[src/rtl/dmem_arbiter.sv]
// dmem_arbiter: shares one single-port data memory between the core load/store
// port (r0) and the loader/debug port (r1). One transaction is in flight at a
// time: grant -> ISSUE (mem_en) -> WAIT (latency) -> RESP (rvalid).
//
// Handshake: a requester raises req with we/addrmode/addr/wdata stable and
// holds them until it sees its gnt pulse; gnt is combinational in the IDLE or
// RESP cycle and the fields are captured on that clock edge. Exactly one
// rvalid pulse follows each gnt, MEM_LATENCY+1 cycles later; rdata is only
// meaningful (and only non-zero) for reads in that cycle.
//
// Optional build macro ARB_FIXED_PRIO_EN: r0 has fixed priority with a
// starvation counter that forces r1 after STARVE_LIMIT contended r0 wins.
// Without it, contended requests alternate round-robin.
module dmem_arbiter #(
    parameter int DATA_WIDTH   = 32,
    parameter int ADDR_WIDTH   = 32,
    parameter int MEM_LATENCY  = 1,
    parameter int STARVE_LIMIT = 4
) (
    input  logic                  clk,
    input  logic                  rst,
    input  logic                  r0_req,
    input  logic                  r0_we,
    input  logic                  r0_addrmode,
    input  logic [ADDR_WIDTH-1:0] r0_addr,
    input  logic [DATA_WIDTH-1:0] r0_wdata,
    output logic                  r0_gnt,
    output logic                  r0_rvalid,
    output logic [DATA_WIDTH-1:0] r0_rdata,
    input  logic                  r1_req,
    input  logic                  r1_we,
    input  logic                  r1_addrmode,
    input  logic [ADDR_WIDTH-1:0] r1_addr,
    input  logic [DATA_WIDTH-1:0] r1_wdata,
    output logic                  r1_gnt,
    output logic                  r1_rvalid,
    output logic [DATA_WIDTH-1:0] r1_rdata,
    output logic                  mem_en,
    output logic                  mem_we,
    output logic                  mem_addrmode,
    output logic [ADDR_WIDTH-1:0] mem_addr,
    output logic [DATA_WIDTH-1:0] mem_wdata,
    input  logic [DATA_WIDTH-1:0] mem_rdata,
    output logic                  busy,
    output logic [1:0]            dbg_state
);

    typedef enum logic [1:0] {
        IDLE  = 2'd0,
        ISSUE = 2'd1,
        WAIT  = 2'd2,
        RESP  = 2'd3
    } state_t;

    // Wide enough for MEM_LATENCY-1 up to 3.
    localparam int CNT_W = 3;
    localparam logic [CNT_W-1:0] LAT_LOAD = CNT_W'(MEM_LATENCY - 1);

    state_t           state;
    logic [CNT_W-1:0] lat_cnt;
    logic             lat_id;      // 0 = r0 owns the transaction, 1 = r1
    logic             lat_we;
    logic             arb_window;
    logic             any_req;
    logic             contended;
    logic             pick_r1;
    logic             grant;

`ifdef ARB_FIXED_PRIO_EN
    localparam int SW = (STARVE_LIMIT < 1) ? 1 : $clog2(STARVE_LIMIT + 1);
    localparam logic [SW-1:0] STARVE_MAX = SW'(STARVE_LIMIT);
    logic [SW-1:0] starve_cnt;
`else
    logic last_winner;             // 0 = r0 won last, 1 = r1 won last
`endif

    assign arb_window = (state == IDLE) || (state == RESP);
    assign any_req    = r0_req | r1_req;
    assign contended  = r0_req & r1_req;
    // Reset gates the grant so nothing is accepted while rst is low.
    assign grant      = arb_window & any_req & rst;
    assign r0_gnt     = grant & ~pick_r1;
    assign r1_gnt     = grant & pick_r1;

    assign busy       = (state != IDLE);
    assign dbg_state  = state;

    // Read data passes through only during a read completion.
    assign r0_rdata = (r0_rvalid && !lat_we) ? mem_rdata : '0;
    assign r1_rdata = (r1_rvalid && !lat_we) ? mem_rdata : '0;

    // Arbitration: a lone requester wins; contention resolved by policy.
    always_comb begin
        pick_r1 = r1_req & ~r0_req;
        if (contended) begin
`ifdef ARB_FIXED_PRIO_EN
            pick_r1 = (starve_cnt == STARVE_MAX);
`else
            pick_r1 = (last_winner == 1'b0);
`endif
        end
    end

    // Transaction sequencer with registered memory strobes and completions.
    always_ff @(posedge clk or negedge rst) begin
        if (!rst) begin
            state        <= IDLE;
            lat_cnt      <= '0;
            lat_id       <= 1'b0;
            lat_we       <= 1'b0;
            mem_en       <= 1'b0;
            mem_we       <= 1'b0;
            mem_addrmode <= 1'b0;
            mem_addr     <= '0;
            mem_wdata    <= '0;
            r0_rvalid    <= 1'b0;
            r1_rvalid    <= 1'b0;
`ifdef ARB_FIXED_PRIO_EN
            starve_cnt   <= '0;
`else
            last_winner  <= 1'b1;
`endif
        end else begin
            // Strobes are single-cycle; the memory bus idles at zero.
            mem_en       <= 1'b0;
            mem_we       <= 1'b0;
            mem_addrmode <= 1'b0;
            mem_addr     <= '0;
            mem_wdata    <= '0;
            r0_rvalid    <= 1'b0;
            r1_rvalid    <= 1'b0;
            case (state)
                IDLE, RESP: begin
                    if (grant) begin
                        lat_id       <= pick_r1;
                        lat_we       <= pick_r1 ? r1_we : r0_we;
                        mem_en       <= 1'b1;
                        mem_we       <= pick_r1 ? r1_we : r0_we;
                        mem_addrmode <= pick_r1 ? r1_addrmode : r0_addrmode;
                        mem_addr     <= pick_r1 ? r1_addr : r0_addr;
                        mem_wdata    <= pick_r1 ? r1_wdata : r0_wdata;
`ifdef ARB_FIXED_PRIO_EN
                        if (contended && !pick_r1) begin
                            starve_cnt <= starve_cnt + 1'b1;
                        end else begin
                            starve_cnt <= '0;
                        end
`else
                        last_winner  <= pick_r1;
`endif
                        state        <= ISSUE;
                    end else begin
                        state        <= IDLE;
                    end
                end
                ISSUE: begin
                    lat_cnt <= LAT_LOAD;
                    if (MEM_LATENCY > 1) begin
                        state <= WAIT;
                    end else begin
                        state     <= RESP;
                        r0_rvalid <= ~lat_id;
                        r1_rvalid <= lat_id;
                    end
                end
                WAIT: begin
                    lat_cnt <= lat_cnt - 1'b1;
                    if (lat_cnt <= 1) begin
                        state     <= RESP;
                        r0_rvalid <= ~lat_id;
                        r1_rvalid <= lat_id;
                    end
                end
                default: state <= IDLE;
            endcase
        end
    end

endmodule

[config.mk]
export PLATFORM = asap7
export DESIGN_NAME = dmem_arbiter
export DESIGN_NICKNAME = d
export VERILOG_FILES = /design/src/rtl/dmem_arbiter.sv
export SDC_FILE = /design/constraint.sdc
export NUM_CORES = 1
export LEC_CHECK = 0
export BUFFER_PORTS_ARGS = -buffer_cell BUFx2_ASAP7_75t_R
export CAP_MARGIN = 5
export CORE_ASPECT_RATIO = 1.1
export CORE_MARGIN = 0.75
export CORE_UTILIZATION = 30
export CORNER = BC
export CTS_CLUSTER_SIZE = 16
export DETAILED_ROUTE_END_ITERATION = 7
export HOLD_SLACK_MARGIN = 3.0
export REMOVE_ABC_BUFFERS = 1
export SLEW_MARGIN = 20
export SYNTH_ARGS = -nofsm -noshare
export SYNTH_HDL_FRONTEND = slang
export SYNTH_SLANG_ARGS = --single-unit
export TNS_END_PERCENT = 30
[constraint.sdc]
# times in ps, capacitances in fF
create_clock -name clk -period 180 [get_ports clk]
set_input_delay 36 -clock clk [delete_from_list [all_inputs] [get_ports clk]]
set_output_delay 36 -clock clk [all_outputs]
set_load 10 [all_outputs]
==> impl_metrics.json, run 1 <==
{
  "outcome": "finished, violations left",
  "failed_checks": "negative setup slack",
  "period_share_pct": 122,
  "ir_worst_vdd_v": 0.00911,
  "place.gp.congestion": 0.570,
  "drive_gt1_share_pct": 58.6,
  "hold_class": "in2reg",
  "die-area_um2": 220,
  "clk_pin_slew_ps": 20,
  "crit_end": "r0_gnt",
  "grt_usage_pct": 9.89,
  "drt_pre_antenna_iters": 4,
  "multi_input_area_um2": 18.3,
  "place_area_um2": 80.9,
  "synth_compound_area_share_pct": 19.8,
  "ant_nets": 0,
  "setup_ws_ps": -39.2,
  "grt.overflow.total": 0,
  "regArea_um2": 29.2,
  "synth_cells": 347,
  "antennaDiodeCount": 0,
  "root_buffer": "BUFx4",
  "grt_pass1_vias": 5847,
  "r2r-start": "dbg_state[1]$_DFFE_PN0P_",
  "postLayoutCellArea_um2": 102,
  "fillCellCount": 760,
  "cts_buffers": 9,
  "synth_area_um2": 53.3,
  "path_class": "reg2out",
  "yosysSeqAreaShare_pct": 54.8,
  "vias": 5654,
  "ff2ff_setup_slack_ps": -17,
  "clock-sinks": 77,
  "clock_latency_ps": 47,
  "finalHoldViolations": 0,
  "min-delay-start": "r1_addr[14]",
  "post-dp-hpwl_um": 1200,
  "slew_headroom_pct": 65.2,
  "final_common_cell": "BUFx2",
  "wire_per_inst_um": 1.87,
  "worstMarginPinSlew_ps": 111,
  "r2r-end": "mem_wdata[24]$_DFF_PN0_",
  "crit_path_end_kind": "output pin",
  "synth_comb_area_leader": "compound AO/OA/AOI/OAI gates",
  "worstPathArrival_ps": 183,
  "grtUsagem3_pct": 20.2,
  "m2_usage_pct": 18.2,
  "htreeDepth": 3,
  "start_kind": "flop",
  "cp.required_ps": 144,
  "die_y_um": 15.5,
  "cp_max_fo": 2,
  "drtIter0Drc": 153,
  "port_buffers": 305,
  "clockBufferDepth": 2,
  "grt_first_pass_wirelength_um": 2790,
  "clock_skew_ps": 2.95,
  "grt_max_degree": 78,
  "nets": 1038,
  "use_m4_pct": 6.46,
  "cts_tree": "built",
  "r2r.worst_path.cells": 7,
  "vias_per_cell": 5.79,
  "power.density_mw_per_mm2": 37400,
  "syn_to_final_growth_pct": 91.4,
  "ys_types": 26,
  "num_rows": 51,
  "total_power_mw": 3.82,
  "max_clock_freq_mhz": 4560,
  "cp-startpoint": "dbg_state[0]$_DFFE_PN0P_",
  "layout_common_cells": "364 x BUFx2, 77 x INVx1, 77 x DFFASRHQNx1, 77 x TIEHIx1, 73 x BUFx6f",
  "finalSetupViolations": 107,
  "grt-busiest-layer": "M3",
  "synth.avg_cell_area_um2": 0.154,
  "drc": 0,
  "yosys_warnings": 1,
  "p_leak_nw": 58.4,
  "synth-xor-area-share_pct": 0.629,
  "synthAdderAreaFrac_pct": 0,
  "rsz0062_at_grt": "true",
  "slew_violations": 0,
  "wl_um": 1820,
  "core_um2": 175,
  "synthSimpleGateAreaFrac_pct": 13.1,
  "initial_utilization_pct": 30.5,
  "io_pins": 306,
  "ys_ff_latch": 77,
  "die_x_um": 14.2,
  "finalCriticalPeriod_ps": 219,
  "cap_violations": 0
}
## synthesized netlist by cell type
library cell	instances	share of area [%]
NOR2x1	3	0.49
BUFx4f	3	0.66
OAI21x1	1	0.22
OA22x2	1	0.27
OA21x2	3	0.57
OR3x1	1	0.16
BUFx6f	5	1.4
AND3x1	67	11
XNOR2x2	1	0.30
AO22x2	17	4.6
AOI211x1	1	0.33
AO22x1	48	12
TIEHIx1	1	0.082
XNOR2x1	1	0.33
BUFx3	1	0.16
NAND2x2	1	0.27
BUFx12f	1	0.49
AO21x1	5	0.82
NAND2x1	5	0.82
INVx1	78	6.4
OA211x2	1	0.22
AO32x1	2	0.44
AOI21x1	2	0.44
AND2x2	2	0.33
DFFASRHQNx1	77	55
BUFx2	19	2.6
## critical path, stage by stage (launching register included)
cell	delay (ps)
DFFASRHQNx1	49
XNOR2x1	24
NAND2x2	11
AOI211x1	13
BUFx6f	21
BUFx12f	14
## report_power, final
group | internal [mW] | leakage [nW] | switching (mW)
registers | 0.738 | 8.09 | 0.0765
logic | 1.08 | 49.1 | 1.51
clock network | 0.167 | 1.24 | 0.248
total | 1.98 | 58.4 | 1.84
## cell type report
class                           count  area share, %
Inverter                           78           3.42
Tap cell                          102           2.92
Clock buffer                       10           1.07
Sequential cell                    77           28.6
Tie cell                           77           3.30
Timing Repair Buffer              465           42.2
Clock inverter                      6          0.529
Multi-Input combinational cell    162           17.9
## per-layer routing
metal,share of wire [%],wire length (µm)
M2,30,539
M3,47,856
M4,18,330
M5,5.3,97
M6,0,0
M7,0,0
## kinds of logic (layout without fill, tap and decap cells)
group / count (synthesis) / after routing
simple gates: 79 / 79
other cells: 1 / 77
xor+xnor: 2 / 2
buf+inv: 107 / 559
flops: 77 / 77
compound gates: 81 / 81
## through the flow
stage          hold WS (ps)  setup TNS (ps)  utilization, %  cells  worst slack (ps)
4_1_cts                7.89           -2576            57.4    973             -44.6
5_1_grt                6.28           -3387            58.4    977             -46.0
2_1_floorplan          10.2          -15852               -    394              -161
6_report               9.19           -2658            58.4    977             -39.2
3_5_place_dp           44.2           -6.27            46.3    816             -2.88
3_3_place_gp           43.9           -3.50            46.3    816             -2.79
## worst min-delay path by stage
| stage | endpoint | slack, ps | cells after the start |
|---|---|---|---|
| after detailed placement | lat_id$_DFFE_PN0P_ | 44 | 1 |
| after global routing | mem_wdata[18]$_DFF_PN0_ | 6 | 3 |
| after CTS | mem_addr[24]$_DFF_PN0_ | 8 | 3 |
| after global placement | lat_id$_DFFE_PN0P_ | 44 | 1 |
| final | mem_addr[14]$_DFF_PN0_ | 9 | 3 |
| after floorplan | last_winner$_DFFE_PN1P_ | 10 | 0 |
## flip-flops by register name, summed over array words and instances (netlist names)
signal        flops
dbg_state         2
last_winner       1
lat_cnt           3
lat_id            1
lat_we            1
mem_addr         32
mem_addrmode      1
mem_en            1
mem_wdata        32
mem_we            1
r0_rvalid         1
r1_rvalid         1
## timing repair
| item | 4_1_cts | 5_1_grt |
|---|---|---|
| gates resized for setup | 233 | 21 |
| setup endpoints to repair | 107 | 135 |
| hold buffers | 130 | 0 |
| pin swaps | 11 | 7 |
| hold endpoints to repair | 65 | 0 |
| gates cloned | 6 | 3 |
| setup buffers | 5 | 1 |
No activity file was read; power rests on OpenSTA's default activity.
==> run 2, diff against run 1 <==
==> constraint.sdc (replaced) <==
# times in ps, capacitances in fF
create_clock -name clk -period 180 [get_ports clk]
set_input_delay 36 -clock clk [delete_from_list [all_inputs] [get_ports clk]]
set_output_delay 36 -clock clk [all_outputs]
set_load 5 [all_outputs]
==> impl_metrics.json, run 2 (synthesized netlist as in run 1, its figures left out) <==
{
  "clock_latency_ps": 47,
  "grt.overflow.total": 0,
  "min-delay-start": "r1_wdata[11]",
  "clock-sinks": 77,
  "cp-startpoint": "dbg_state[0]$_DFFE_PN0P_",
  "grt_first_pass_wirelength_um": 2590,
  "drtIter0Drc": 107,
  "p_int_mw": 1.90,
  "layout_common_cells": "367 x BUFx2, 77 x INVx1, 77 x DFFASRHQNx1, 77 x TIEHIx1, 74 x BUFx3",
  "core_um2": 175,
  "clk_pin_slew_ps": 19,
  "drc": 0,
  "max_clock_freq_mhz": 4660,
  "drt_pre_antenna_iters": 4,
  "grt_usage_pct": 9.23,
  "die-area_um2": 220,
  "finalSetupViolations": 125,
  "grt_max_degree": 78,
  "top_regs": "mem_addr x32, mem_wdata x32, lat_cnt x3",
  "nets": 1043,
  "r2r.worst_path.cells": 8,
  "finalHoldViolations": 0,
  "slew_violations": 0,
  "worstMarginPinSlew_ps": 113,
  "post-dp-hpwl_um": 1180,
  "hold_depth": 3,
  "outcome": "finished, violations left",
  "ant_nets": 0,
  "r2r-start": "dbg_state[1]$_DFFE_PN0P_",
  "clock_skew_ps": 2.40,
  "p_switching_mw": 1.36,
  "vias": 5563,
  "die_x_um": 14.2,
  "swShare_pct": 41.7,
  "root_buffer": "BUFx4",
  "cap_violations": 0,
  "post-place-ws_ps": -2.43,
  "cts_buffers": 9,
  "start_kind": "flop",
  "cts_tree": "built",
  "crit_path_end_kind": "output pin",
  "vias_per_cell": 5.66,
  "final_common_cell": "BUFx2",
  "cp_max_fo": 2,
  "combPwrFrac_pct": 62.2,
  "grt_pass1_vias": 5525,
  "pwr-share-clk_pct": 12.8,
  "finalCriticalPeriod_ps": 215,
  "r2r-end": "mem_wdata[21]$_DFF_PN0_",
  "drive_gt1_share_pct": 58.5,
  "rsz0062_at_grt": "true",
  "setup_ws_ps": -34.8,
  "seqPwrFrac_pct": 25.0,
  "cp.required_ps": 144,
  "period_share_pct": 119,
  "io_pins": 306,
  "wl_um": 1720,
  "power.density_mw_per_mm2": 33300,
  "antennaDiodeCount": 0,
  "worstPathArrival_ps": 179,
  "clockBufferDepth": 2,
  "syn_to_final_growth_pct": 83.5,
  "num_rows": 51,
  "ff2ff_setup_slack_ps": -16,
  "ir_worst_vdd_v": 0.00854,
  "place.gp.congestion": 0.584,
  "p_leak_nw": 51.5,
  "die_y_um": 15.5,
  "whs_ps": 9.42,
  "failed_checks": "negative setup slack",
  "hold_class": "in2reg",
  "path_class": "reg2out",
  "worstHoldEndpoint": "mem_wdata[11]$_DFF_PN0_",
  "htreeDepth": 3,
  "slew_headroom_pct": 64.6,
  "wire_per_inst_um": 1.75,
  "initial_utilization_pct": 30.5,
  "port_buffers": 305
}
run 2: area by class of cell:
| class | count | area (µm²) |
|---|---|---|
| multi-input combinational | 162 | 18.0 |
| timing repair buffer | 470 | 39.2 |
| clock buffer | 11 | 1.22 |
| inverter | 78 | 3.48 |
| clock inverter | 5 | 0.408 |
| fill | 770 | 76.9 |
| sequential | 77 | 29.2 |
| tie | 77 | 3.37 |
| tap | 102 | 2.97 |
run 2: how the worst max path moves through the flow:
stage,to
final,r0_gnt
after global routing,r0_gnt
after CTS,r0_gnt
after detailed placement,r0_gnt
after global placement,r0_gnt
after floorplan,mem_addr[10]$_DFF_PN0_
run 2: critical path, cell delays in order (launching register included):
cell and delay [ps]:
DFFASRHQNx1 49, XNOR2x1 24, NAND2x2 11, AOI211x1 12, BUFx6f 20, BUFx6f 14
run 2: power groups by stage:
| stage | Sequential, mW | Combinational, mW | Clock, mW |
|---|---|---|---|
| 2_1_floorplan | 0.899 | 0.981 | 0 |
| 6_report | 0.816 | 2.03 | 0.416 |
| 3_5_place_dp | 0.831 | 1.57 | 0 |
| 3_3_place_gp | 0.829 | 1.56 | 0 |
| 5_1_grt | 0.824 | 2.09 | 0.438 |
| 4_1_cts | 0.814 | 1.90 | 0.420 |
run 2: layer usage:
metal | track usage [%] | up-vias | routed length, µm | share of wire, %
M1 | - | 2134 | - | -
M2 | 17.0 | 2793 | 514 | 30
M3 | 18.6 | 527 | 795 | 46
M4 | 6.52 | 109 | 321 | 19
M5 | 3.33 | 0 | 90 | 5.2
M6 | 0 | 0 | 0 | 0
M7 | 0 | - | 0 | 0
run 2: timing repair:
action	4_1_cts	5_1_grt
setup endpoints to repair	83	127
setup buffers	5	4
pin swaps	34	28
hold buffers	130	0
endpoints found under the hold margin	65	0
resized for setup	94	22
cloned	6	4
run 2: metrics by stage:
step | TNS [ps] | cells | instance area (µm²) | utilization [%] | total power, mW
after floorplan | -13524 | 394 | 53.8 | - | 1.88
after detailed placement | -2.43 | 818 | 81.3 | 46.5 | 2.40
after CTS | -2281 | 975 | 96.2 | 55.0 | 3.13
final | -2620 | 982 | 97.8 | 56.0 | 3.26
after global routing | -3358 | 982 | 97.8 | 56.0 | 3.35
after global placement | -1.22 | 818 | 81.3 | 46.5 | 2.39
==> run 3, diff against run 2 <==
==> constraint.sdc (replaced) <==
# times in ps, capacitances in fF
create_clock -name clk -period 180 [get_ports clk]
set_input_delay 9 -clock clk [delete_from_list [all_inputs] [get_ports clk]]
set_output_delay 9 -clock clk [all_outputs]
set_load 5 [all_outputs]
==> impl_metrics.json, run 3 (synthesized netlist as in run 1, its figures left out) <==
{
  "die-area_um2": 220,
  "num_rows": 51,
  "cp.required_ps": 171,
  "ff2ff_setup_slack_ps": -11,
  "crit_path_end_kind": "output pin",
  "r2r.worst_path.cells": 7,
  "ir_worst_vdd_v": 0.00758,
  "drtIter0Drc": 157,
  "htreeDepth": 3,
  "wl_um": 2370,
  "syn_to_final_growth_pct": 113,
  "grt.overflow.total": 0,
  "vias": 7184,
  "setup_ws_ps": -15.3,
  "vias_per_cell": 5.85,
  "grt_usage_pct": 9.65,
  "root_buffer": "BUFx4",
  "min-delay-start": "r0_wdata[28]",
  "antennaDiodeCount": 0,
  "drt_pre_antenna_iters": 4,
  "die_y_um": 15.5,
  "finalCriticalPeriod_ps": 195,
  "clock_latency_ps": 47,
  "top_regs": "mem_addr x32, mem_wdata x32, lat_cnt x3",
  "finalHoldViolations": 16,
  "port_buffers": 305,
  "clock_skew_ps": 2.70,
  "slew_violations": 0,
  "slew_headroom_pct": 61.8,
  "cts_tree": "built",
  "hold_class": "in2reg",
  "period_share_pct": 108,
  "drc": 0,
  "cts_buffers": 9,
  "worstMarginPinSlew_ps": 122,
  "wl_m4_um": 436,
  "grt_first_pass_wirelength_um": 2700,
  "wire_per_inst_um": 1.93,
  "rsz0062_at_grt": "true",
  "total_power_mw": 3.21,
  "clockBufferDepth": 2,
  "grt_max_degree": 78,
  "initial_utilization_pct": 30.5,
  "cp_max_fo": 2,
  "clk_pin_slew_ps": 19,
  "layout_common_cells": "646 x BUFx2, 77 x DFFASRHQNx1, 77 x TIEHIx1, 76 x INVx1, 67 x AND3x1",
  "tns_ps": -692,
  "final_common_cell": "BUFx2",
  "die_x_um": 14.2,
  "finalSetupViolations": 103,
  "drive_gt1_share_pct": 68.3,
  "ant_nets": 0,
  "place.gp.congestion": 0.583,
  "worstHoldEndpoint": "mem_wdata[28]$_DFF_PN0_",
  "wirelength_m2_um": 630,
  "whs_ps": -2.44,
  "worstPathArrival_ps": 186,
  "outcome": "finished, violations left",
  "max_clock_freq_mhz": 5120,
  "path_class": "reg2out",
  "m3_length_um": 1190,
  "p_leak_nw": 59.6,
  "nets": 1289,
  "grt_pass1_vias": 5766,
  "io_pins": 306,
  "clock-sinks": 77,
  "cap_violations": 0,
  "power.density_mw_per_mm2": 28200,
  "core_um2": 175,
  "post-dp-hpwl_um": 1190,
  "start_kind": "flop",
  "r2r-end": "mem_wdata[27]$_DFF_PN0_",
  "r2r-start": "dbg_state[0]$_DFFE_PN0P_",
  "hold_depth": 4,
  "failed_checks": "negative hold slack, negative setup slack"
}
## run 3: cell types whose count changed in the layout (fill, tap and decap cells not counted), moves of 4 or more
cell	previous run	this run
BUFx2	367	646
AO22x2	17	25
AO22x1	48	40
BUFx3	74	50
BUFx16f	4	0
## run 3: power by group
part / leakage [nW] / internal, mW / total, mW / switching (mW)
combinational: 50.4 / 0.906 / 1.98 / 1.07
sequential: 8.09 / 0.739 / 0.832 / 0.0934
clock: 1.12 / 0.169 / 0.398 / 0.228
total: 59.6 / 1.81 / 3.21 / 1.39
## run 3: worst max path at each step
stage | startpoint | depth (start not counted) | endpoint
final | dbg_state[0]$_DFFE_PN0P_ | 5 | r0_gnt
after global routing | dbg_state[0]$_DFFE_PN0P_ | 5 | r0_gnt
after CTS | dbg_state[1]$_DFFE_PN0P_ | 5 | r0_gnt
after detailed placement | dbg_state[1]$_DFFE_PN0P_ | 5 | mem_wdata[25]$_DFF_PN0_
after global placement | dbg_state[1]$_DFFE_PN0P_ | 5 | mem_addr[7]$_DFF_PN0_
after floorplan | dbg_state[0]$_DFFE_PN0P_ | 4 | mem_addr[10]$_DFF_PN0_
## run 3: stage by stage
step                      cells  utilization, %  instance area, µm²  worst slack (ps)
final                      1227            64.9                 113             -15.3
after global routing       1227            64.9                 113             -22.1
after CTS                  1011            55.0                96.2             -13.2
after detailed placement    813            46.1                80.5              10.9
after global placement      813            46.1                80.5              11.4
after floorplan             394               -                53.8              -140
## run 3: area by class of cell
type	instances	area, µm²
well taps	102	2.97
clock inverters	3	0.262
tie cells	77	3.37
fillers	644	61.3
multi-input cells	162	18.0
inverters	78	3.44
clock buffers	12	1.24
flip-flops and latches	77	29.2
repair buffers	716	55.0
## run 3: what timing repair did
action	CTS	global route
pin swaps	3	33
cloned	4	6
setup endpoints to repair	66	131
resized for setup	20	61
setup buffers	9	5
hold buffers	170	205
endpoints found under the hold margin	145	82
## run 3: layer usage
metal	track usage (%)	share of wire, %	vias to the layer above
M2	17.7	27	3591
M4	6.72	18	151
M7	0	0	-
M1	-	-	2625
M6	0	0	0
M3	19.0	50	817
M5	4.25	4.9	0
## run 3: critical path, cell delays in order (launching register included)
cell and delay [ps]:
DFFASRHQNx1 50, XNOR2x1 25, NAND2x2 14, AOI211x1 13, BUFx6f 20, BUFx6f 14
